This design was run with modified .lib files in place of the original ASAP7 PDK's. Gate delays, capacitances and power were changed (see the excerpt below), so these are not the results of the original ASAP7. The PDK's .lef, .gds and wire RC files are unchanged.

## src/rtl/i2c_master_ctrl.sv

```systemverilog
// Single-byte I2C master: START, address+RW, ACK, one data byte, ACK/NACK, STOP.
// Optional slave clock stretching (SCL_I input) is enabled with `define I2C_CLK_STRETCH_EN.
`timescale 1ns/1ps
module i2c_master_ctrl #(
    parameter int DIV = 4
) (
    input  logic       CLK,
    input  logic       RST,
    input  logic       cmd_valid,
    output logic       cmd_ready,
    input  logic [6:0] cmd_addr,
    input  logic       cmd_rw,
    input  logic [7:0] cmd_wdata,
    output logic       busy,
    output logic       done,
    output logic       ack_err,
    output logic [7:0] rd_data,
    output logic       SCL_O,
    output logic       SDA_OE,
`ifdef I2C_CLK_STRETCH_EN
    input  logic       SCL_I,
`endif
    input  logic       SDA_I
);

    localparam int DW = (DIV > 2) ? $clog2(DIV) : 1;
    localparam logic [DW-1:0] DIV_LAST = DW'(DIV - 1);

    typedef enum logic [2:0] {
        IDLE, START, ADDR, ADDR_ACK, DATA, DATA_ACK, STOP
    } state_e;

    state_e        state_q, state_d;
    logic [1:0]    qtr_q, qtr_d;
    logic [2:0]    bit_q, bit_d;
    logic [DW-1:0] div_q, div_d;
    logic [7:0]    addr_rw_q, wdata_q, rx_q, rd_data_q;
    logic          rw_q, err_q, ack_err_q, done_q;
    logic          scl_q, scl_d, sda_oe_q, sda_oe_d;
    logic          accept, stretch, tick, sample, drive_low;

    assign accept = cmd_valid && (state_q == IDLE);

`ifdef I2C_CLK_STRETCH_EN
    // A slave holding SCL low in q1 freezes the divider on its last count.
    assign stretch = (state_q inside {ADDR, ADDR_ACK, DATA, DATA_ACK}) && (qtr_q == 2'd1)
                     && (div_q == DIV_LAST) && !SCL_I;
`else
    assign stretch = 1'b0;
`endif

    assign tick   = (state_q != IDLE) && (div_q == DIV_LAST) && !stretch;
    assign sample = tick && (qtr_q == 2'd2);

    always_comb begin
        // NOTE: every always_comb output gets a default first so no path infers a latch.
        div_d = div_q + DW'(1);
        if (state_q == IDLE || tick) begin
            div_d = '0;
        end else if (stretch) begin
            div_d = div_q;
        end
    end

    always_comb begin
        state_d = state_q;
        qtr_d   = qtr_q;
        bit_d   = bit_q;
        if (accept) begin
            state_d = START;
            qtr_d   = 2'd0;
            bit_d   = 3'd0;
        end else if (tick) begin
            qtr_d = qtr_q + 2'd1;
            if (qtr_q == 2'd3) begin
                bit_d = (state_q inside {ADDR, DATA}) ? bit_q + 3'd1 : 3'd0;
                case (state_q)
                    START:    state_d = ADDR;
                    ADDR:     if (bit_q == 3'd7) state_d = ADDR_ACK;
                    ADDR_ACK: state_d = err_q ? STOP : DATA;
                    DATA:     if (bit_q == 3'd7) state_d = DATA_ACK;
                    DATA_ACK: state_d = STOP;
                    default:  state_d = IDLE;
                endcase
            end
        end
    end

    // Bus levels are registered from the quarter being entered, so they switch on its first cycle.
    always_comb begin
        drive_low = 1'b0;
        if (state_d == ADDR) begin
            drive_low = !addr_rw_q[3'd7 - bit_d];
        end else if (state_d == DATA) begin
            drive_low = !rw_q && !wdata_q[3'd7 - bit_d];
        end
        scl_d    = 1'b1;
        sda_oe_d = 1'b0;
        case (state_d)
            START: begin
                scl_d    = (qtr_d != 2'd3);
                sda_oe_d = (qtr_d != 2'd0);
            end
            ADDR, DATA: begin
                scl_d    = (qtr_d inside {2'd1, 2'd2});
                sda_oe_d = drive_low;
            end
            ADDR_ACK, DATA_ACK: begin
                scl_d    = (qtr_d inside {2'd1, 2'd2});
                sda_oe_d = 1'b0;
            end
            STOP: begin
                scl_d    = (qtr_d != 2'd0);
                sda_oe_d = (qtr_d inside {2'd0, 2'd1});
            end
            default: begin
                scl_d    = 1'b1;
                sda_oe_d = 1'b0;
            end
        endcase
    end

    always_ff @(posedge CLK or posedge RST) begin
        if (RST) begin
            state_q   <= IDLE;
            qtr_q     <= 2'd0;
            bit_q     <= 3'd0;
            div_q     <= '0;
            addr_rw_q <= 8'h00;
            wdata_q   <= 8'h00;
            rx_q      <= 8'h00;
            rd_data_q <= 8'h00;
            rw_q      <= 1'b0;
            err_q     <= 1'b0;
            ack_err_q <= 1'b0;
            done_q    <= 1'b0;
            scl_q     <= 1'b1;
            sda_oe_q  <= 1'b0;
        end else begin
            // NOTE: sequential state uses non-blocking assignments so every register sees pre-edge values.
            state_q  <= state_d;
            qtr_q    <= qtr_d;
            bit_q    <= bit_d;
            div_q    <= div_d;
            scl_q    <= scl_d;
            sda_oe_q <= sda_oe_d;
            done_q   <= 1'b0;
            if (accept) begin
                addr_rw_q <= {cmd_addr, cmd_rw};
                rw_q      <= cmd_rw;
                wdata_q   <= cmd_wdata;
                err_q     <= 1'b0;
                ack_err_q <= 1'b0;
            end
            if (sample) begin
                case (state_q)
                    ADDR_ACK: if (SDA_I) err_q <= 1'b1;
                    DATA:     if (rw_q) rx_q <= {rx_q[6:0], SDA_I};
                    DATA_ACK: if (!rw_q && SDA_I) err_q <= 1'b1;
                    default:  ;
                endcase
            end
            if (tick && state_q == STOP && qtr_q == 2'd3) begin
                done_q    <= 1'b1;
                ack_err_q <= err_q;
                if (rw_q && !err_q) rd_data_q <= rx_q;
            end
        end
    end

    assign cmd_ready = (state_q == IDLE);
    assign busy      = (state_q != IDLE);
    assign done      = done_q;
    assign ack_err   = ack_err_q;
    assign rd_data   = rd_data_q;
    assign SCL_O     = scl_q;
    assign SDA_OE    = sda_oe_q;

endmodule

```

## config.mk

```make
export PLATFORM = asap7
export DESIGN_NAME = i2c_master_ctrl
export DESIGN_NICKNAME = d
export VERILOG_FILES = /design/src/rtl/i2c_master_ctrl.sv
export SDC_FILE = /design/constraint.sdc
export NUM_CORES = 1
export LEC_CHECK = 0
export BUFFER_PORTS_ARGS = -buffer_cell BUFx4_ASAP7_75t_R
export CAP_MARGIN = 20
export CORE_MARGIN = 1
export CORE_UTILIZATION = 40
export CORNER = WC
export CTS_BUF_LIST = BUFx4_ASAP7_75t_R BUFx8_ASAP7_75t_R
export CTS_CLUSTER_DIAMETER = 25
export DETAILED_ROUTE_END_ITERATION = 8
export GPL_TIMING_DRIVEN = 0
export PLACE_DENSITY = 0.58
export SYNTH_ARGS = -nofsm -noshare
export SYNTH_HDL_FRONTEND = slang
export SYNTH_SLANG_ARGS = --single-unit
export TNS_END_PERCENT = 30
export WC_NLDM_LIB_FILES = /design/modified/asap7sc7p5t_AO_RVT_SS_nldm_211120.lib /design/modified/asap7sc7p5t_INVBUF_RVT_SS_nldm_220122.lib /design/modified/asap7sc7p5t_OA_RVT_SS_nldm_211120.lib /design/modified/asap7sc7p5t_SIMPLE_RVT_SS_nldm_211120.lib /design/modified/asap7sc7p5t_SEQ_RVT_SS_nldm_220123.lib
```

## constraint.sdc

```tcl
# times in ps, capacitances in fF
create_clock -name CLK -period 690 [get_ports CLK]
set_input_delay 138 -clock CLK [delete_from_list [all_inputs] [get_ports CLK]]
set_output_delay 138 -clock CLK [all_outputs]
set_load 5 [all_outputs]
```

## asap7_excerpts/config.mk

```make
# Some lines of asap7/config.mk
# The design's config.mk overrides what is set with ?=.
export DONT_USE_CELLS          = *x1p*_ASAP7* *xp*_ASAP7*
export DONT_USE_CELLS          += SDF* ICG*
export MIN_ROUTING_LAYER       ?= M2
export MIN_CLK_ROUTING_LAYER   ?= M4
export MAX_ROUTING_LAYER       ?= M7
```

## asap7_excerpts/tech.lef

```lef
# Some lines of asap7/lef/asap7_tech_1x_201209.lef
LAYER M2
  TYPE ROUTING ;
  DIRECTION HORIZONTAL ;
  WIDTH 0.018 ;
  PITCH 0.045 0.036 ;
END M2
LAYER M3
  TYPE ROUTING ;
  DIRECTION VERTICAL ;
  PITCH 0.036 ;
  WIDTH 0.018 ;
END M3
LAYER M4
  TYPE ROUTING ;
  DIRECTION HORIZONTAL ;
  PITCH 0.048 ;
  WIDTH 0.024 ;
END M4
LAYER M5
  TYPE ROUTING ;
  DIRECTION VERTICAL ;
  PITCH 0.048 ;
  WIDTH 0.024 ;
END M5
LAYER M6
  TYPE ROUTING ;
  DIRECTION HORIZONTAL ;
  PITCH 0.064 ;
  WIDTH 0.032 ;
END M6
LAYER M7
  TYPE ROUTING ;
  DIRECTION VERTICAL ;
  PITCH 0.064 ;
  WIDTH 0.032 ;
  TYPE ROUTING ;
  DIRECTION VERTICAL ;
END M7
# Some lines of asap7/lef/asap7sc7p5t_28_R_1x_220121a.lef
SITE asap7sc7p5t
  CLASS CORE ;
  SIZE 0.054 BY 0.270 ;
END asap7sc7p5t
```

## asap7_excerpts/setRC.tcl

```tcl
# Some lines of asap7/setRC.tcl
# Resistance in kohm and capacitance in fF, per um of wire. Final timing uses extracted values instead.
set_layer_rc -layer M2 -resistance 4.62311E-02 -capacitance 1.84542E-01
set_layer_rc -layer M3 -resistance 3.63251E-02 -capacitance 1.53955E-01
set_layer_rc -layer M4 -resistance 2.03083E-02 -capacitance 1.89434E-01
set_layer_rc -layer M5 -resistance 1.93005E-02 -capacitance 1.71593E-01
set_layer_rc -layer M6 -resistance 1.18619E-02 -capacitance 1.76146E-01
set_layer_rc -layer M7 -resistance 1.25311E-02 -capacitance 1.47030E-01
set_wire_rc -signal -resistance 3.23151E-02 -capacitance 1.73323E-01
set_wire_rc -clock -resistance 5.13971E-02 -capacitance 1.44549E-01
```

## asap7_excerpts/modified/cells.lib

```liberty
/* modified .lib (not the original values) */
/* An excerpt, not the whole library; the values are the modified ones that the flow read. Cells:
   for some kinds of gate, the type with the most total area after synthesis of the first run. Some
   cells of the worst setup path after synthesis of the first run are included. Delay tables are
   given for some arcs of that path, cut to the rows and columns near its slews and loads. Where
   several tables fit an arc's edges, the slowest sets its delay; tables that set no delay on this
   path are left out. The other tables are samples, cut to their first index points. Units and
   nominal conditions, the same in each file, are given once. Everything else is left out. */
/* /design/modified/asap7sc7p5t_AO_RVT_SS_nldm_211120.lib (modified) */
library (asap7sc7p5t_AO_RVT_SS_nldm_211120) {
  delay_model : table_lookup;
  capacitive_load_unit (1,ff);
  leakage_power_unit : "1pW";
  time_unit : "1ps";
  voltage_unit : "1V";
  nom_voltage : 0.63;
  lu_table_template (delay_template_7x7_x1) {
    variable_1 : input_net_transition;
    variable_2 : total_output_net_capacitance;
  }
  cell (AO221x1_ASAP7_75t_R) {
    area : 0.1458;
    pin (Y) {
      direction : output;
      function : "(A1 * A2) + (B1 * B2) + (C)";
      timing () {
        related_pin : "B2";
        timing_sense : positive_unate;
        timing_type : combinational;
        when : "(A1 * !A2 * B1 * !C)";
        cell_fall (delay_template_7x7_x1) {
          index_1 ("10, 20, 40");
          index_2 ("0.72, 1.44, 2.88");
          values ( \
            "40.6946, 45.8527, 54.338", \
            "42.8076, 48.02, 56.5392", \
            "48.1254, 53.2678, 61.8481" \
          );
        }
      }
    }
    pin (A1) {
      direction : input;
      capacitance : 0.393439;
      rise_capacitance : 0.390887;
      fall_capacitance : 0.393439;
    }
    pin (A2) {
      direction : input;
      capacitance : 0.364201;
      rise_capacitance : 0.363383;
      fall_capacitance : 0.364201;
    }
    pin (B1) {
      direction : input;
      capacitance : 0.43529;
      rise_capacitance : 0.435191;
      fall_capacitance : 0.43529;
    }
    pin (B2) {
      direction : input;
      capacitance : 0.405955;
      rise_capacitance : 0.405955;
      fall_capacitance : 0.402273;
    }
    pin (C) {
      direction : input;
      capacitance : 0.403106;
      rise_capacitance : 0.399335;
      fall_capacitance : 0.403106;
    }
  }
  cell (AOI21x1_ASAP7_75t_R) {
    area : 0.11664;
    leakage_power () {
      value : 1067.17;
    }
    pin (Y) {
      direction : output;
      function : "(!A1 * !B) + (!A2 * !B)";
    }
    pin (A1) {
      direction : input;
      capacitance : 0.926505;
      rise_capacitance : 0.918729;
      fall_capacitance : 0.926505;
    }
    pin (A2) {
      direction : input;
      capacitance : 0.796817;
      rise_capacitance : 0.796817;
      fall_capacitance : 0.794793;
    }
    pin (B) {
      direction : input;
      capacitance : 0.959715;
      rise_capacitance : 0.959715;
      fall_capacitance : 0.957816;
    }
  }
}
/* /design/modified/asap7sc7p5t_INVBUF_RVT_SS_nldm_220122.lib (modified) */
library (asap7sc7p5t_INVBUF_RVT_SS_nldm_211120) {
  lu_table_template (delay_template_7x7_x1) {
    variable_1 : input_net_transition;
    variable_2 : total_output_net_capacitance;
  }
  cell (BUFx6f_ASAP7_75t_R) {
    area : 0.1458;
    leakage_power () {
      value : 3507.78;
    }
    pin (Y) {
      direction : output;
      function : "A";
      timing () {
        related_pin : "A";
        timing_sense : positive_unate;
        timing_type : combinational;
        cell_fall (delay_template_7x7_x1) {
          index_1 ("10, 20, 40, 80");
          index_2 ("2.88, 5.76");
          values ( \
            "22.5393, 25.4924", \
            "25.6393, 28.6513", \
            "31.763, 34.7956", \
            "40.7804, 44.041" \
          );
        }
      }
    }
    pin (A) {
      direction : input;
      capacitance : 0.738698;
      rise_capacitance : 0.738698;
      fall_capacitance : 0.737893;
    }
  }
  cell (INVx1_ASAP7_75t_R) {
    area : 0.04374;
    leakage_power () {
      value : 678.872;
    }
    pin (Y) {
      direction : output;
      function : "!A";
      timing () {
        related_pin : "A";
        timing_sense : negative_unate;
        timing_type : combinational;
        cell_rise (delay_template_7x7_x1) {
          index_1 ("5, 10");
          index_2 ("0.72, 1.44");
          values ( \
            "6.45842, 9.50515", \
            "7.60858, 10.6763" \
          );
        }
      }
    }
    pin (A) {
      direction : input;
      capacitance : 0.486163;
      rise_capacitance : 0.486163;
      fall_capacitance : 0.485614;
    }
  }
}
/* /design/modified/asap7sc7p5t_OA_RVT_SS_nldm_211120.lib (modified) */
library (asap7sc7p5t_OA_RVT_SS_nldm_211120) {
  lu_table_template (delay_template_7x7_x1) {
    variable_1 : input_net_transition;
    variable_2 : total_output_net_capacitance;
  }
  power_lut_template (power_template_7x7_x1) {
    variable_1 : input_transition_time;
    variable_2 : total_output_net_capacitance;
  }
  cell (OA211x2_ASAP7_75t_R) {
    area : 0.11664;
    pin (Y) {
      direction : output;
      function : "(A1 * B * C) + (A2 * B * C)";
      timing () {
        related_pin : "A2";
        timing_sense : positive_unate;
        timing_type : combinational;
        cell_fall (delay_template_7x7_x1) {
          index_1 ("10, 20, 40");
          index_2 ("1.44, 2.88");
          values ( \
            "40.5053, 45.459", \
            "42.4868, 47.4287", \
            "47.1823, 52.1238" \
          );
        }
      }
    }
    pin (A1) {
      direction : input;
      capacitance : 0.380115;
      rise_capacitance : 0.378045;
      fall_capacitance : 0.380115;
    }
    pin (A2) {
      direction : input;
      capacitance : 0.404379;
      rise_capacitance : 0.404379;
      fall_capacitance : 0.404001;
    }
    pin (B) {
      direction : input;
      capacitance : 0.306551;
      rise_capacitance : 0.306551;
      fall_capacitance : 0.302345;
    }
    pin (C) {
      direction : input;
      capacitance : 0.315131;
      rise_capacitance : 0.315131;
      fall_capacitance : 0.309346;
    }
  }
  cell (OA21x2_ASAP7_75t_R) {
    area : 0.10206;
    leakage_power () {
      value : 2296.03;
    }
    pin (Y) {
      direction : output;
      function : "(A1 * B) + (A2 * B)";
      internal_power () {
        related_pin : "B";
        when : "(!A1 * A2)";
        rise_power (power_template_7x7_x1) {
          index_1 ("5, 10");
          index_2 ("1.44, 2.88");
          values ( \
            "0.206481, 0.215552", \
            "0.203592, 0.212343" \
          );
        }
      }
    }
    pin (A1) {
      direction : input;
      capacitance : 0.430924;
      rise_capacitance : 0.426998;
      fall_capacitance : 0.430924;
    }
    pin (A2) {
      direction : input;
      capacitance : 0.456056;
      rise_capacitance : 0.456056;
      fall_capacitance : 0.455402;
    }
    pin (B) {
      direction : input;
      capacitance : 0.446551;
      rise_capacitance : 0.446551;
      fall_capacitance : 0.441459;
    }
  }
}
/* /design/modified/asap7sc7p5t_SIMPLE_RVT_SS_nldm_211120.lib (modified) */
library (asap7sc7p5t_SIMPLE_RVT_SS_nldm_211120) {
  lu_table_template (delay_template_7x7_x1) {
    variable_1 : input_net_transition;
    variable_2 : total_output_net_capacitance;
  }
  power_lut_template (power_template_7x7_x1) {
    variable_1 : input_transition_time;
    variable_2 : total_output_net_capacitance;
  }
  cell (AND2x2_ASAP7_75t_R) {
    area : 0.08748;
    leakage_power () {
      value : 2122.95;
    }
    pin (Y) {
      direction : output;
      function : "(A * B)";
      timing () {
        related_pin : "A";
        timing_sense : positive_unate;
        timing_type : combinational;
        cell_rise (delay_template_7x7_x1) {
          index_1 ("5, 10");
          index_2 ("1.44, 2.88");
          values ( \
            "20.9654, 25.1692", \
            "22.0219, 26.2236" \
          );
        }
      }
    }
    pin (A) {
      direction : input;
      capacitance : 0.398271;
      rise_capacitance : 0.398271;
      fall_capacitance : 0.389067;
    }
    pin (B) {
      direction : input;
      capacitance : 0.436445;
      rise_capacitance : 0.436;
      fall_capacitance : 0.436445;
    }
  }
  cell (NAND2x1_ASAP7_75t_R) {
    area : 0.08748;
    leakage_power () {
      value : 826.119;
    }
    pin (Y) {
      direction : output;
      function : "(!A) + (!B)";
      timing () {
        related_pin : "A";
        timing_sense : negative_unate;
        timing_type : combinational;
        cell_rise (delay_template_7x7_x1) {
          index_1 ("5, 10, 20");
          index_2 ("0.72, 1.44, 2.88");
          values ( \
            "14.4924, 19.0877, 28.0847", \
            "16.0842, 20.719, 29.7534", \
            "19.5093, 24.116, 33.1506" \
          );
        }
      }
      internal_power () {
        related_pin : "B";
        rise_power (power_template_7x7_x1) {
          index_1 ("5, 10, 20");
          index_2 ("0.72, 1.44");
          values ( \
            "0.210574, 0.217161", \
            "0.201926, 0.210173", \
            "0.19521, 0.199659" \
          );
        }
      }
    }
    pin (A) {
      direction : input;
      capacitance : 0.82316;
      rise_capacitance : 0.82316;
      fall_capacitance : 0.794254;
    }
    pin (B) {
      direction : input;
      capacitance : 0.822755;
      rise_capacitance : 0.822673;
      fall_capacitance : 0.822755;
    }
  }
  cell (NOR2x1_ASAP7_75t_R) {
    area : 0.08748;
    leakage_power () {
      value : 1366.06;
    }
    pin (Y) {
      direction : output;
      function : "(!A * !B)";
      timing () {
        related_pin : "B";
        timing_sense : negative_unate;
        timing_type : combinational;
        cell_rise (delay_template_7x7_x1) {
          index_1 ("5, 10, 20, 40");
          index_2 ("1.44, 2.88, 5.76");
          values ( \
            "14.5634, 22.5034, 38.2811", \
            "15.7055, 23.7092, 39.5065", \
            "18.2725, 26.3341, 42.1342", \
            "23.1012, 31.7859, 47.5718" \
          );
        }
      }
    }
    pin (A) {
      direction : input;
      capacitance : 0.742762;
      rise_capacitance : 0.721343;
      fall_capacitance : 0.742762;
    }
    pin (B) {
      direction : input;
      capacitance : 0.754967;
      rise_capacitance : 0.754967;
      fall_capacitance : 0.753605;
    }
  }
  cell (OR3x1_ASAP7_75t_R) {
    area : 0.08748;
    leakage_power () {
      value : 684.992;
    }
    pin (Y) {
      direction : output;
      function : "(A) + (B) + (C)";
    }
    pin (A) {
      direction : input;
      capacitance : 0.378934;
      rise_capacitance : 0.378934;
      fall_capacitance : 0.378423;
    }
    pin (B) {
      direction : input;
      capacitance : 0.352523;
      rise_capacitance : 0.347973;
      fall_capacitance : 0.352523;
    }
    pin (C) {
      direction : input;
      capacitance : 0.352883;
      rise_capacitance : 0.346718;
      fall_capacitance : 0.352883;
    }
  }
  cell (OR4x1_ASAP7_75t_R) {
    area : 0.10206;
    pin (Y) {
      direction : output;
      function : "(A) + (B) + (C) + (D)";
      timing () {
        related_pin : "A";
        timing_sense : positive_unate;
        timing_type : combinational;
        cell_fall (delay_template_7x7_x1) {
          index_1 ("10, 20, 40");
          index_2 ("0.72, 1.44");
          values ( \
            "30.9024, 34.7588", \
            "31.9455, 35.791", \
            "34.9157, 38.7551" \
          );
        }
      }
    }
    pin (A) {
      direction : input;
      capacitance : 0.382252;
      rise_capacitance : 0.382252;
      fall_capacitance : 0.380307;
    }
    pin (B) {
      direction : input;
      capacitance : 0.351817;
      rise_capacitance : 0.347402;
      fall_capacitance : 0.351817;
    }
    pin (C) {
      direction : input;
      capacitance : 0.349039;
      rise_capacitance : 0.343583;
      fall_capacitance : 0.349039;
    }
    pin (D) {
      direction : input;
      capacitance : 0.362213;
      rise_capacitance : 0.355551;
      fall_capacitance : 0.362213;
    }
  }
  cell (TIEHIx1_ASAP7_75t_R) {
    area : 0.04374;
    leakage_power () {
      value : 0.744823;
    }
    pin (H) {
      direction : output;
      function : "1";
    }
  }
  cell (XNOR2x2_ASAP7_75t_R) {
    area : 0.16038;
    leakage_power () {
      value : 2427.17;
    }
    pin (Y) {
      direction : output;
      function : "(A * B) + (!A * !B)";
      timing () {
        related_pin : "B";
        timing_sense : negative_unate;
        timing_type : combinational;
        when : "!A";
        cell_fall (delay_template_7x7_x1) {
          index_1 ("40, 80, 160");
          index_2 ("1.44, 2.88");
          values ( \
            "68.7292, 75.0093", \
            "77.3842, 83.6279", \
            "90.4764, 96.7239" \
          );
        }
      }
    }
    pin (A) {
      direction : input;
      capacitance : 0.857081;
      rise_capacitance : 0.856308;
      fall_capacitance : 0.857081;
    }
    pin (B) {
      direction : input;
      capacitance : 0.815851;
      rise_capacitance : 0.815851;
      fall_capacitance : 0.734966;
    }
  }
}
/* /design/modified/asap7sc7p5t_SEQ_RVT_SS_nldm_220123.lib (modified) */
library (asap7sc7p5t_SEQ_RVT_SS_nldm_220123) {
  lu_table_template (delay_template_7x7) {
    variable_1 : input_net_transition;
    variable_2 : total_output_net_capacitance;
  }
  power_lut_template (passive_power_template_7x1) {
    variable_1 : input_transition_time;
  }
  cell (DFFASRHQNx1_ASAP7_75t_R) {
    area : 0.37908;
    leakage_power () {
      value : 2883.16;
    }
    pin (QN) {
      direction : output;
      function : "IQN";
      timing () {
        related_pin : "CLK";
        timing_sense : non_unate;
        timing_type : rising_edge;
        cell_fall (delay_template_7x7) {
          index_1 ("5, 10, 20");
          index_2 ("0.72, 1.44");
          values ( \
            "80.3453, 89.6984", \
            "82.1774, 91.5516", \
            "85.879, 95.2297" \
          );
        }
      }
    }
    pin (CLK) {
      direction : input;
      capacitance : 0.360205;
      rise_capacitance : 0.360205;
      fall_capacitance : 0.359719;
      internal_power () {
        when : "(!D * !RESETN * !SETN * !QN)";
        rise_power (passive_power_template_7x1) {
          index_1 ("5, 10, 20");
          values ( \
            "0.280194, 0.278119, 0.274832" \
          );
        }
      }
    }
    pin (D) {
      direction : input;
      capacitance : 0.438083;
      rise_capacitance : 0.438083;
      fall_capacitance : 0.433005;
    }
    pin (RESETN) {
      direction : input;
      capacitance : 0.584341;
      rise_capacitance : 0.584341;
      fall_capacitance : 0.581885;
    }
    pin (SETN) {
      direction : input;
      capacitance : 0.85192;
      rise_capacitance : 0.85192;
      fall_capacitance : 0.851497;
    }
    ff (IQN,IQNN) {
      clear : "!SETN";
      clocked_on : "CLK";
      next_state : "!D";
      preset : "!RESETN";
    }
  }
}
```

(results with the modified .lib)
# [Use of the excerpt's cells after synthesis of the first run]
[synth_cell_usage] lib_cell="DFFASRHQNx1" count=47 area_um2=17.817
[synth_cell_usage] lib_cell="OA21x2" count=30 area_um2=3.062
[synth_cell_usage] lib_cell="NAND2x1" count=30 area_um2=2.624
[synth_cell_usage] lib_cell="AND2x2" count=18 area_um2=1.575
[synth_cell_usage] lib_cell="INVx1" count=27 area_um2=1.181
[synth_cell_usage] lib_cell="AOI21x1" count=10 area_um2=1.166
[synth_cell_usage] lib_cell="OR3x1" count=9 area_um2=0.787
[synth_cell_usage] lib_cell="BUFx6f" count=5 area_um2=0.729
[synth_cell_usage] lib_cell="OR4x1" count=7 area_um2=0.714
[synth_cell_usage] lib_cell="XNOR2x2" count=3 area_um2=0.481
[synth_cell_usage] lib_cell="NOR2x1" count=4 area_um2=0.350
[synth_cell_usage] lib_cell="OA211x2" count=3 area_um2=0.350
[synth_cell_usage] lib_cell="AO221x1" count=2 area_um2=0.292
[synth_cell_usage] lib_cell="TIEHIx1" count=1 area_um2=0.044
[synth_cell_usage] lib_cell="other types (16)" count=56 area_um2=5.788
[synth_cell_usage] lib_cell="total" count=252 area_um2=36.960

# [Worst setup path after synthesis of the first run, arc by arc]
# Ideal clock, no wire load.
[synth_path_start] path_type="flip-flop to flip-flop" launch_clock_arrival_ps=0.0
[synth_arcs] lib_cell="DFFASRHQNx1" pins="CLK -> QN" edge_in_out="rise -> fall" input_transition_ps=0.0 fanout=1 output_load_fF=0.74 cell_delay_ps=78.7 t_out_ps=78.7
[synth_arcs] lib_cell="BUFx6f" pins="A -> Y" edge_in_out="fall -> fall" input_transition_ps=35.3 fanout=6 output_load_fF=2.77 cell_delay_ps=30.2 t_out_ps=108.9
[synth_arcs] lib_cell="OR4x1" pins="A -> Y" edge_in_out="fall -> fall" input_transition_ps=11.3 fanout=1 output_load_fF=0.74 cell_delay_ps=31.1 t_out_ps=140.1
[synth_arcs] lib_cell="BUFx6f" pins="A -> Y" edge_in_out="fall -> fall" input_transition_ps=13.9 fanout=8 output_load_fF=4.07 cell_delay_ps=25.0 t_out_ps=165.1
[synth_arcs] lib_cell="NOR2x1" pins="B -> Y" edge_in_out="fall -> rise" input_transition_ps=12.7 fanout=8 output_load_fF=4.14 cell_delay_ps=31.3 t_out_ps=196.4
[synth_arcs] lib_cell="XNOR2x2" pins="B -> Y" edge_in_out="rise -> fall" input_transition_ps=55.6 fanout=4 output_load_fF=1.90 cell_delay_ps=74.1 t_out_ps=270.5
[synth_arcs] lib_cell="AO32x1" pins="B1 -> Y" edge_in_out="fall -> fall" input_transition_ps=23.8 fanout=1 output_load_fF=0.40 cell_delay_ps=42.4 t_out_ps=312.9
[synth_arcs] lib_cell="OA211x2" pins="A2 -> Y" edge_in_out="fall -> fall" input_transition_ps=14.7 fanout=1 output_load_fF=0.40 cell_delay_ps=37.9 t_out_ps=350.7
[synth_arcs] lib_cell="AO221x1" pins="B2 -> Y" edge_in_out="fall -> fall" input_transition_ps=15.5 fanout=1 output_load_fF=0.48 cell_delay_ps=40.1 t_out_ps=390.9
[synth_arcs] lib_cell="AO21x2" pins="B -> Y" edge_in_out="fall -> fall" input_transition_ps=15.8 fanout=1 output_load_fF=0.43 cell_delay_ps=35.1 t_out_ps=426.0
[synth_path_end] arrival_time_ps=426.0 required_ps=678.4 slack_ps=252.4

(results with the modified .lib)
==> reports/qor.txt, run 1 <==
P_int = 0.0730 mW
Post-DRT Antenna Nets = 0
Hold Slack = 82.3 ps
Core area = 90.3 um^2
M3 Wirelength = 317 um
Critical path class = reg -> reg
TritonCTS clock tree = built
Fin crit period = 469 ps
Power share of the clock group = 34.9%
CP Capture Type = flop
Antenna diodes = 0
Die Area = 135 um^2
Worst path arrival time = 537 ps
Buf+Inv Stages, Crit Path = 2
Layout Skew = 5.17 ps
Clock Sinks = 47
DP Cell Count = 402
Synthesis Warnings = 1
Post-CTS setup buffer count = 0
Switching share of power = 21.8%
Root buffer cell = BUFx4
Hold_buf cts = 0
Worst path slowest cell = DFFASRHQNx1
Pin count of the biggest net entering global routing = 27
CTS Buf Count = 5
CP max FO = 8
PnR worst setup slack = 221 ps
Seq pwr share = 58.7%
Crit-path max cell delay = 90 ps
Commonest cells after routing, fill and taps aside = 47 x DFFASRHQNx1, 47 x TIEHIx1, 38 x BUFx4
Leakage power = 443 nW
Hold depth = 1
Vias = 2,443
CP Cell Sequence = BUFx6f > OR4x1 > BUFx6f > NOR2x1 > XNOR2x2 > AO32x1 > OA211x2 > AO221x1 > AO21x2
DP HPWL = 512 um
Max-cap violations = 0
GRT overflow = 0
Top-level I/O count = 34
Area Growth Syn to Fin = 23.0%
Fmax = 2130 MHz
DR DRC count = 0
Synthesis-stage register bit count = 47
DR WL/cell = 1.60 um
Num rows = 35
Netlist Area Pre-Place = 37.0 um^2
Instance count on the critical path = 9
Power density cells = 2070 nW/um^2
Final setup violation count = 0
Final Max Tran Viols = 0
Uppermost layer routed = M5
Worst-skew pair later-pin latency = 71 ps
Hold Fails Final Rpt = 0
Slew @ Worst Pin = 87.2 ps
Initial DRC count = 82
Vias in the first global route = 2,311
Most used cell, CP = BUFx6f
Seq. cell area = 17.8 um^2
M4 WL = 53 um
Area of the multi-input gates = 16.0 um^2
Crit-path leading delay family = compound AO/OA/AOI/OAI gates
DIE WIDTH = 11.6 um
Sequential area share after synthesis = 48.2%
Syn_area_per_cell = 0.147 um^2
Via density = 5.96
Final Non-Filler Cells = 410
IO buf count = 33
Post-synth cell types = 30
Die H = 11.6 um
Hold crit path type = reg -> reg
Logic pwr share = 6.4%
Starting Density = 40.9%
Final Core Density = 50.3%
Crit path launch type = flop
CP required = 758 ps
Pre-CTS setup slack = 222 ps
H-tree depth = 2
Routed WL = 654 um
Layout Nets = 359
First-pass GRT wire length = 1100 um
RSZ-0062 raised after global routing = false
Rel. slew slack = 72.7%
Period utilisation layout = 68.0%
VDD IR max = 0.940 mV
GRT Total Usage = 6.28%
Switch Pwr = 0.0205 mW
R2R cell count = 9
Fillers = 517
Outcome = complete, no violations
Cells after Synth = 252
Post-CTS sizing = 0
Setup_tns = 0 ps
Drt pass-1 iters = 4
Longest Clk Path Bufs = 2
Share of cells above drive strength 1 = 36.8%
Routability cong. = 0.549
Clk slew on worst S/H paths = 36 ps
M2 Wirelength = 268 um
synthesized netlist by cell type, drive strengths merged:
cell type | n | area share [%]
AND2 | 18 | 4.3
AND3 | 9 | 2.1
AND4 | 7 | 1.9
AND5 | 1 | 0.32
AO21 | 7 | 1.7
AO211 | 1 | 0.63
AO22 | 1 | 0.36
AO221 | 2 | 0.79
AO32 | 5 | 1.6
AOI21 | 10 | 3.2
BUF | 17 | 4.9
DFFASRHQN | 47 | 48
INV | 28 | 3.4
NAND2 | 30 | 7.1
NOR2 | 4 | 0.95
OA21 | 30 | 8.3
OA211 | 3 | 0.95
OA31 | 1 | 0.59
OAI21 | 4 | 1.3
OR2 | 5 | 1.2
OR3 | 9 | 2.1
OR4 | 7 | 1.9
TIEHI | 1 | 0.12
XNOR2 | 3 | 1.3
XOR2 | 2 | 0.87
final timing paths:
check	startpoint	end	slack (ps)
hold reg to reg	rx_q[5]$_DFFE_PP0P_	rx_q[6]$_DFFE_PP0P_	82
setup reg to reg	div_q[0]$_DFF_PP0_	SDA_OE$_DFF_PP0_	221
hold / removal	rx_q[5]$_DFFE_PP0P_	rx_q[6]$_DFFE_PP0P_	82
setup / recovery	div_q[0]$_DFF_PP0_	SDA_OE$_DFF_PP0_	221
min in group asynchronous	RST	rd_data[4]$_DFFE_PP0P_	84
max in group asynchronous	RST	SCL_O$_DFF_PP1_	510
cells by family after synthesis:
kind of cell	count (synthesis)	synth area share [%]
other	1	0.118
and+or+nand+nor	90	21.9
buffers and inverters	45	8.28
xor gates and xnor gates	5	2.17
DFF	47	48.2
AOI/OAI and AO/OA	64	19.3
worst reg2reg max path, stage by stage, from the launching register on:
cell         delay, ps
DFFASRHQNx1         90
BUFx6f              31
OR4x1               33
BUFx6f              27
NOR2x1              41
XNOR2x2             82
AO32x1              45
OA211x2             39
AO221x1             43
AO21x2              37
per-layer routing:
layer | track usage [%] | vias to the layer above
M7 | 0 | -
M6 | 0 | 0
M5 | 1.53 | 0
M4 | 2.19 | 16
M3 | 12.4 | 107
M2 | 14.6 | 1351
M1 | - | 969
cell type report:
| class | instances | share of cell area [%] |
|---|---|---|
| Sequential cell | 47 | 39.2 |
| Multi-Input combinational cell | 159 | 35.3 |
| Timing Repair Buffer | 34 | 8.11 |
| Tie cell | 47 | 4.52 |
| Tap cell | 70 | 4.49 |
| Buffer | 17 | 4.01 |
| Inverter | 28 | 2.76 |
| Clock buffer | 5 | 1.12 |
| Clock inverter | 3 | 0.513 |
registers in the layout, indices dropped and copies added, names as in the netlist:
signal,cells
wdata_q,8
addr_rw_q,8
div_q,2
SCL_O,1
SDA_OE,1
state_q,3
rd_data,8
ack_err,1
done,1
rx_q,8
bit_q,3
qtr_q,2
err_q,1
through the flow:
| step | instance area, um^2 | power, mW |
|---|---|---|
| after floorplan | 39.0 | 0.0591 |
| after global placement | 44.4 | 0.0623 |
| after detailed placement | 44.7 | 0.0628 |
| after CTS | 45.5 | 0.0949 |
| after global routing | 45.5 | 0.0968 |
| final | 45.5 | 0.0939 |
power by group through the flow:
stage / clock [mW] / sequential (mW) / combinational [mW]
global placement: 0 / 0.0568 / 0.00545
finish: 0.0328 / 0.0551 / 0.00599
CTS: 0.0337 / 0.0551 / 0.00601
detailed placement: 0 / 0.0567 / 0.00601
floorplan: 0 / 0.0568 / 0.00234
global route: 0.0353 / 0.0550 / 0.00644
(Power assumes the default switching activity.)
==> run 2, diff against run 1 <==
- ABC_AREA: not set -> 1
- clock period: 690 -> 485 ps (I/O delays scaled with it)
(results with the modified .lib)
==> reports/qor.txt, run 2 <==
M3 Wirelength = 294 um
Die H = 11.7 um
Top-area cell type share of the netlist area = 47.0%
Layout Nets = 398
Area Growth Syn to Fin = 24.8%
Commonest cells after routing, fill and taps aside = 48 x INVx1, 48 x NOR2x1, 47 x DFFASRHQNx1, 47 x TIEHIx1, 39 x BUFx4
Crit path launch type = flop
Top-level I/O count = 34
Worst path arrival time = 501 ps
Period utilisation layout = 94.4%
DP HPWL = 482 um
Antenna diodes = 0
Post-synth top cells = 49 x INVx1, 48 x NOR2x1, 47 x DFFASRHQNx1, 32 x AO21x1, 16 x OAI21x1
Area leader, netlist = DFFASRHQNx1
Sequential area share after synthesis = 47.0%
Post-route cell area = 47.3 um^2
Hold_buf cts = 0
Syn_area_per_cell = 0.133 um^2
Initial DRC count = 37
Synthesis Warnings = 1
Area contributors post-synth = DFFASRHQNx1 47%, NOR2x1 11%, AO21x1 7.4%, INVx1 5.7%, OAI21x1 4.9%
Post-synth cell types = 27
DR WL/cell = 1.37 um
Outcome = complete, no violations
H-tree depth = 2
Seq. cell area = 17.8 um^2
Leakage power = 366 nW
Worst r2r src = state_q[0]$_DFF_PP0_
Drt pass-1 iters = 2
Netlist Area Pre-Place = 37.9 um^2
Hold crit path type = in -> async
Hold Slack = 42.3 ps
CP Capture Type = flop
Worst-skew pair later-pin latency = 69 ps
Clock Sinks = 47
CP required = 528 ps
Core area = 91.3 um^2
Post-DRT Antenna Nets = 0
Slew @ Worst Pin = 93.4 ps
Max-cap violations = 0
Vias = 2,494
Die Area = 138 um^2
Synthesis-stage register bit count = 47
VDD IR max = 2.38 mV
Final setup violation count = 0
M2 Wirelength = 265 um
Reg2reg end = SDA_OE$_DFF_PP0_
Share of cells above drive strength 1 = 23.7%
DIE WIDTH = 11.7 um
Starting Density = 41.5%
CTS Buf Count = 5
Area of the multi-input gates = 16.2 um^2
Fin crit period = 458 ps
Routed WL = 615 um
Dpl cell area = 45.6 um^2
Critical path class = reg -> reg
Fillers = 531
Vias in the first global route = 2,408
Routability cong. = 0.504
Final Max Tran Viols = 0
Num rows = 35
Clk slew on worst S/H paths = 31 ps
Via density = 5.55
GRT Total Usage = 5.93%
M4 WL = 33 um
Layout Skew = 4.14 ps
Cells after Synth = 285
Worst reg2reg setup slack = 27 ps
TritonCTS clock tree = built
Root buffer cell = BUFx4
First-pass GRT wire length = 1070 um
Longest Clk Path Bufs = 2
RSZ-0062 raised after global routing = false
R2R cell count = 14
Top-count cell post-synth = INVx1
Setup_tns = 0 ps
CP max FO = 8
Fmax = 2180 MHz
Pin count of the biggest net entering global routing = 31
Rel. slew slack = 70.8%
Hold Fails Final Rpt = 0
PnR worst setup slack = 27.1 ps
GRT overflow = 0
DR DRC count = 0
Async SR Flop Fraction = 100%
Power density cells = 9960 nW/um^2
IO buf count = 33
Pre-CTS setup slack = 17.6 ps
Ys flop type = DFFASRHQNx1
run 2: cell types whose count changed after synthesis, moves of 4 or more:
cell / delta
AO32x1: -4
OA21x2: -22
NOR3x1: +4
AND3x1: +5
NAND2x1: -17
OR4x1: -5
OR3x1: -4
NOR2x1: +44
OAI21x1: +12
BUFx2: +5
AND2x2: -10
AO21x1: +26
INVx1: +22
AND4x1: -6
run 2: how the worst max path moves through the flow:
stage | from | end
global route | state_q[0]$_DFF_PP0_ | SDA_OE$_DFF_PP0_
floorplan | state_q[0]$_DFF_PP0_ | rd_data[0]$_DFFE_PP0P_
detailed placement | state_q[0]$_DFF_PP0_ | rd_data[7]$_DFFE_PP0P_
finish | state_q[0]$_DFF_PP0_ | SDA_OE$_DFF_PP0_
CTS | state_q[0]$_DFF_PP0_ | SDA_OE$_DFF_PP0_
global placement | state_q[0]$_DFF_PP0_ | SDA_OE$_DFF_PP0_
run 2: cell type report:
cell class	count	share of cell area, %
buffer	18	3.27
clock buffer	6	1.30
clock inverter	2	0.308
inverter	51	4.81
multi-input combinational	168	34.3
sequential	47	37.7
tap	70	4.32
tie	47	4.35
timing repair buffer	40	9.65
run 2: stage by stage:
stage | std cells | util [%] | power [mW]
finish | 449 | 51.7 | 0.471
global route | 449 | 51.7 | 0.491
CTS | 443 | 50.8 | 0.456
detailed placement | 435 | 50.0 | 0.408
global placement | 434 | 49.6 | 0.407
floorplan | 331 | - | 0.377
run 2: timing repair:
action / in CTS / in global routing
setup buffers: 0 / 6
gates resized for setup: 0 / 0
setup endpoints to repair: 0 / 3
run 2: per-layer routing:
| layer | share of wire, % | track usage, % |
|---|---|---|
| M7 | 0 | 0 |
| M6 | 0 | 0 |
| M5 | 3.4 | 1.73 |
| M4 | 5.4 | 1.73 |
| M3 | 48 | 11.8 |
| M2 | 43 | 13.7 |
run 2: kinds of logic after synthesis:
kind of cell / count (synthesis) / share of synthesized area (%)
buffers and inverters: 69 / 10.0
AOI/OAI and AO/OA: 68 / 18.5
and+or+nand+nor: 100 / 24.3
DFF: 47 / 47.0
other: 1 / 0.115
run 2: worst max-delay path, stage by stage (launching register included):
cell and delay, ps:
DFFASRHQNx1 117, INVx1 35, OR3x1 19, BUFx3 27, NOR2x2 26, INVx2 20, OAI21x1 26, AOI21x1 46
INVx2 22, OAI21x1 10, AND2x2 22, OAI21x1 10, OAI21x1 15, OR2x2 18, BUFx6f 17
run 2: report_power, final:
group	total, mW	switching [mW]	internal, mW
registers	0.167	0.0176	0.149
clock network	0.0481	0.0243	0.0239
logic	0.256	0.104	0.152
==> run 3, diff against run 2 <==
- CORE_UTILIZATION: 40 -> 60
- PLACE_DENSITY: 0.58 -> 0.81
(results with the modified .lib)
==> reports/qor.txt, run 3 (synthesis gave the netlist of run 2 again) <==
Outcome = complete, no violations
Dpl cell area = 45.3 um^2
Layout Skew = 4.27 ps
Fillers = 348
Initial DRC count = 24
DIE WIDTH = 9.95 um
IO buf count = 33
CP Cell Sequence = NAND2x2 > OAI21x1 > OR3x1 > INVx1 > AND3x1 > BUFx2 > INVx1 > OR3x1 > BUFx2 > BUFx2 > NOR2x1 > AO21x1
M3 Wirelength = 318 um
Worst-skew pair later-pin latency = 69 ps
DP HPWL = 489 um
Leakage power = 356 nW
Crit-path max cell delay = 119 ps
GRT Total Usage = 8.48%
Area of the multi-input gates = 16.2 um^2
Fmax = 2140 MHz
Crit path launch type = flop
Commonest cells after routing, fill and taps aside = 48 x NOR2x1, 47 x DFFASRHQNx1, 47 x TIEHIx1
Seq. cell area = 17.8 um^2
Crit-path leading delay family = simple AND/OR/NAND/NOR gates
Worst path slowest cell = DFFASRHQNx1
Die Area = 98.9 um^2
Power density cells = 10,000 nW/um^2
Commonest non-fill, non-tap cell in the layout = NOR2x1
Setup_tns = 0 ps
Buf+Inv Stages, Crit Path = 5
Clk slew on worst S/H paths = 31 ps
H-tree depth = 2
Starting Density = 61.4%
Antenna diodes = 0
Hold crit path type = in -> async
Die H = 9.95 um
Drt pass-1 iters = 4
Via density = 5.96
Total Power = 0.465 mW
Slew @ Worst Pin = 97.4 ps
First-pass GRT wire length = 1080 um
PnR worst setup slack = 18.1 ps
Pre-CTS setup slack = 10.7 ps
Core area = 61.7 um^2
Worst path arrival time = 508 ps
Reg2reg end = rd_data[7]$_DFFE_PP0P_
Num rows = 29
Final Non-Filler Cells = 433
Uppermost layer routed = M5
Vias = 2,580
DR DRC count = 0
Hold_buf cts = 0
RSZ-0062 raised after global routing = true
Vias in the first global route = 2,416
Hold Fails Final Rpt = 0
CTS Buf Count = 5
Critical path class = reg -> reg
Final Core Density = 75.3%
Top-level I/O count = 34
Routed WL = 636 um
Pin count of the biggest net entering global routing = 26
R2R cell count = 12
Worst r2r src = state_q[0]$_DFF_PP0_
Post-DRT Antenna Nets = 0
Max-cap violations = 0
GRT overflow = 0
Most used cell, CP = BUFx2
Layout Nets = 395
DR WL/cell = 1.47 um
Clock Sinks = 47
CP max FO = 10
TritonCTS clock tree = built
Area Growth Syn to Fin = 22.7%
Share of cells above drive strength 1 = 23.5%
M2 Wirelength = 230 um
CP required = 526 ps
DP Cell Count = 423
Period utilisation layout = 96.3%
Routability cong. = 0.563
Hold Slack = 49.1 ps
Final Max Tran Viols = 0
Final setup violation count = 0
CP Capture Type = flop
Root buffer cell = BUFx4
Longest Clk Path Bufs = 2
Worst reg2reg setup slack = 18 ps
Post-route cell area = 46.5 um^2
M4 WL = 65 um
Fin crit period = 467 ps
Rel. slew slack = 69.6%
VDD IR max = 2.35 mV
==> run 3: cell count changes in the layout (fill, tap and decap cells not counted), sizes merged <==
cell  before  now
INV       53   52
BUF       64   61
==> run 3: power breakdown <==
part,switching [mW],internal (mW)
clock,0.0232,0.0260
sequential,0.0178,0.149
combinational,0.104,0.144
==> run 3: what timing repair did <==
action	in CTS	in global routing
setup endpoints to repair	0	3
setup buffers	0	3
resized for setup	0	2
==> run 3: per-layer routing <==
layer	global-route usage, %	vias to the layer above
M1	-	1019
M2	19.2	1394
M3	17.0	142
M4	2.61	25
M5	2.80	0
M6	0	0
M7	0	-
==> run 3: cell type report <==
class / instances / area share, %
buffer: 18 / 3.32
timing repair buffer: 37 / 8.87
tap: 58 / 3.64
clock buffer: 6 / 1.47
tie: 47 / 4.42
multi-input combinational: 168 / 34.9
inverter: 51 / 4.95
sequential: 47 / 38.3
clock inverter: 1 / 0.125
==> run 3: how the worst max path moves through the flow <==
stage / startpoint / endpoint / slack, ps / cells past startpoint
final: state_q[0]$_DFF_PP0_ / rd_data[7]$_DFFE_PP0P_ / 18 / 12
after global routing: state_q[0]$_DFF_PP0_ / SDA_OE$_DFF_PP0_ / -0.8 / 14
after CTS: state_q[0]$_DFF_PP0_ / rd_data[7]$_DFFE_PP0P_ / 6 / 12
after detailed placement: state_q[0]$_DFF_PP0_ / rd_data[0]$_DFFE_PP0P_ / 11 / 12
after global placement: state_q[2]$_DFF_PP0_ / rd_data[7]$_DFFE_PP0P_ / 18 / 12
after floorplan: state_q[0]$_DFF_PP0_ / rd_data[0]$_DFFE_PP0P_ / 47 / 12
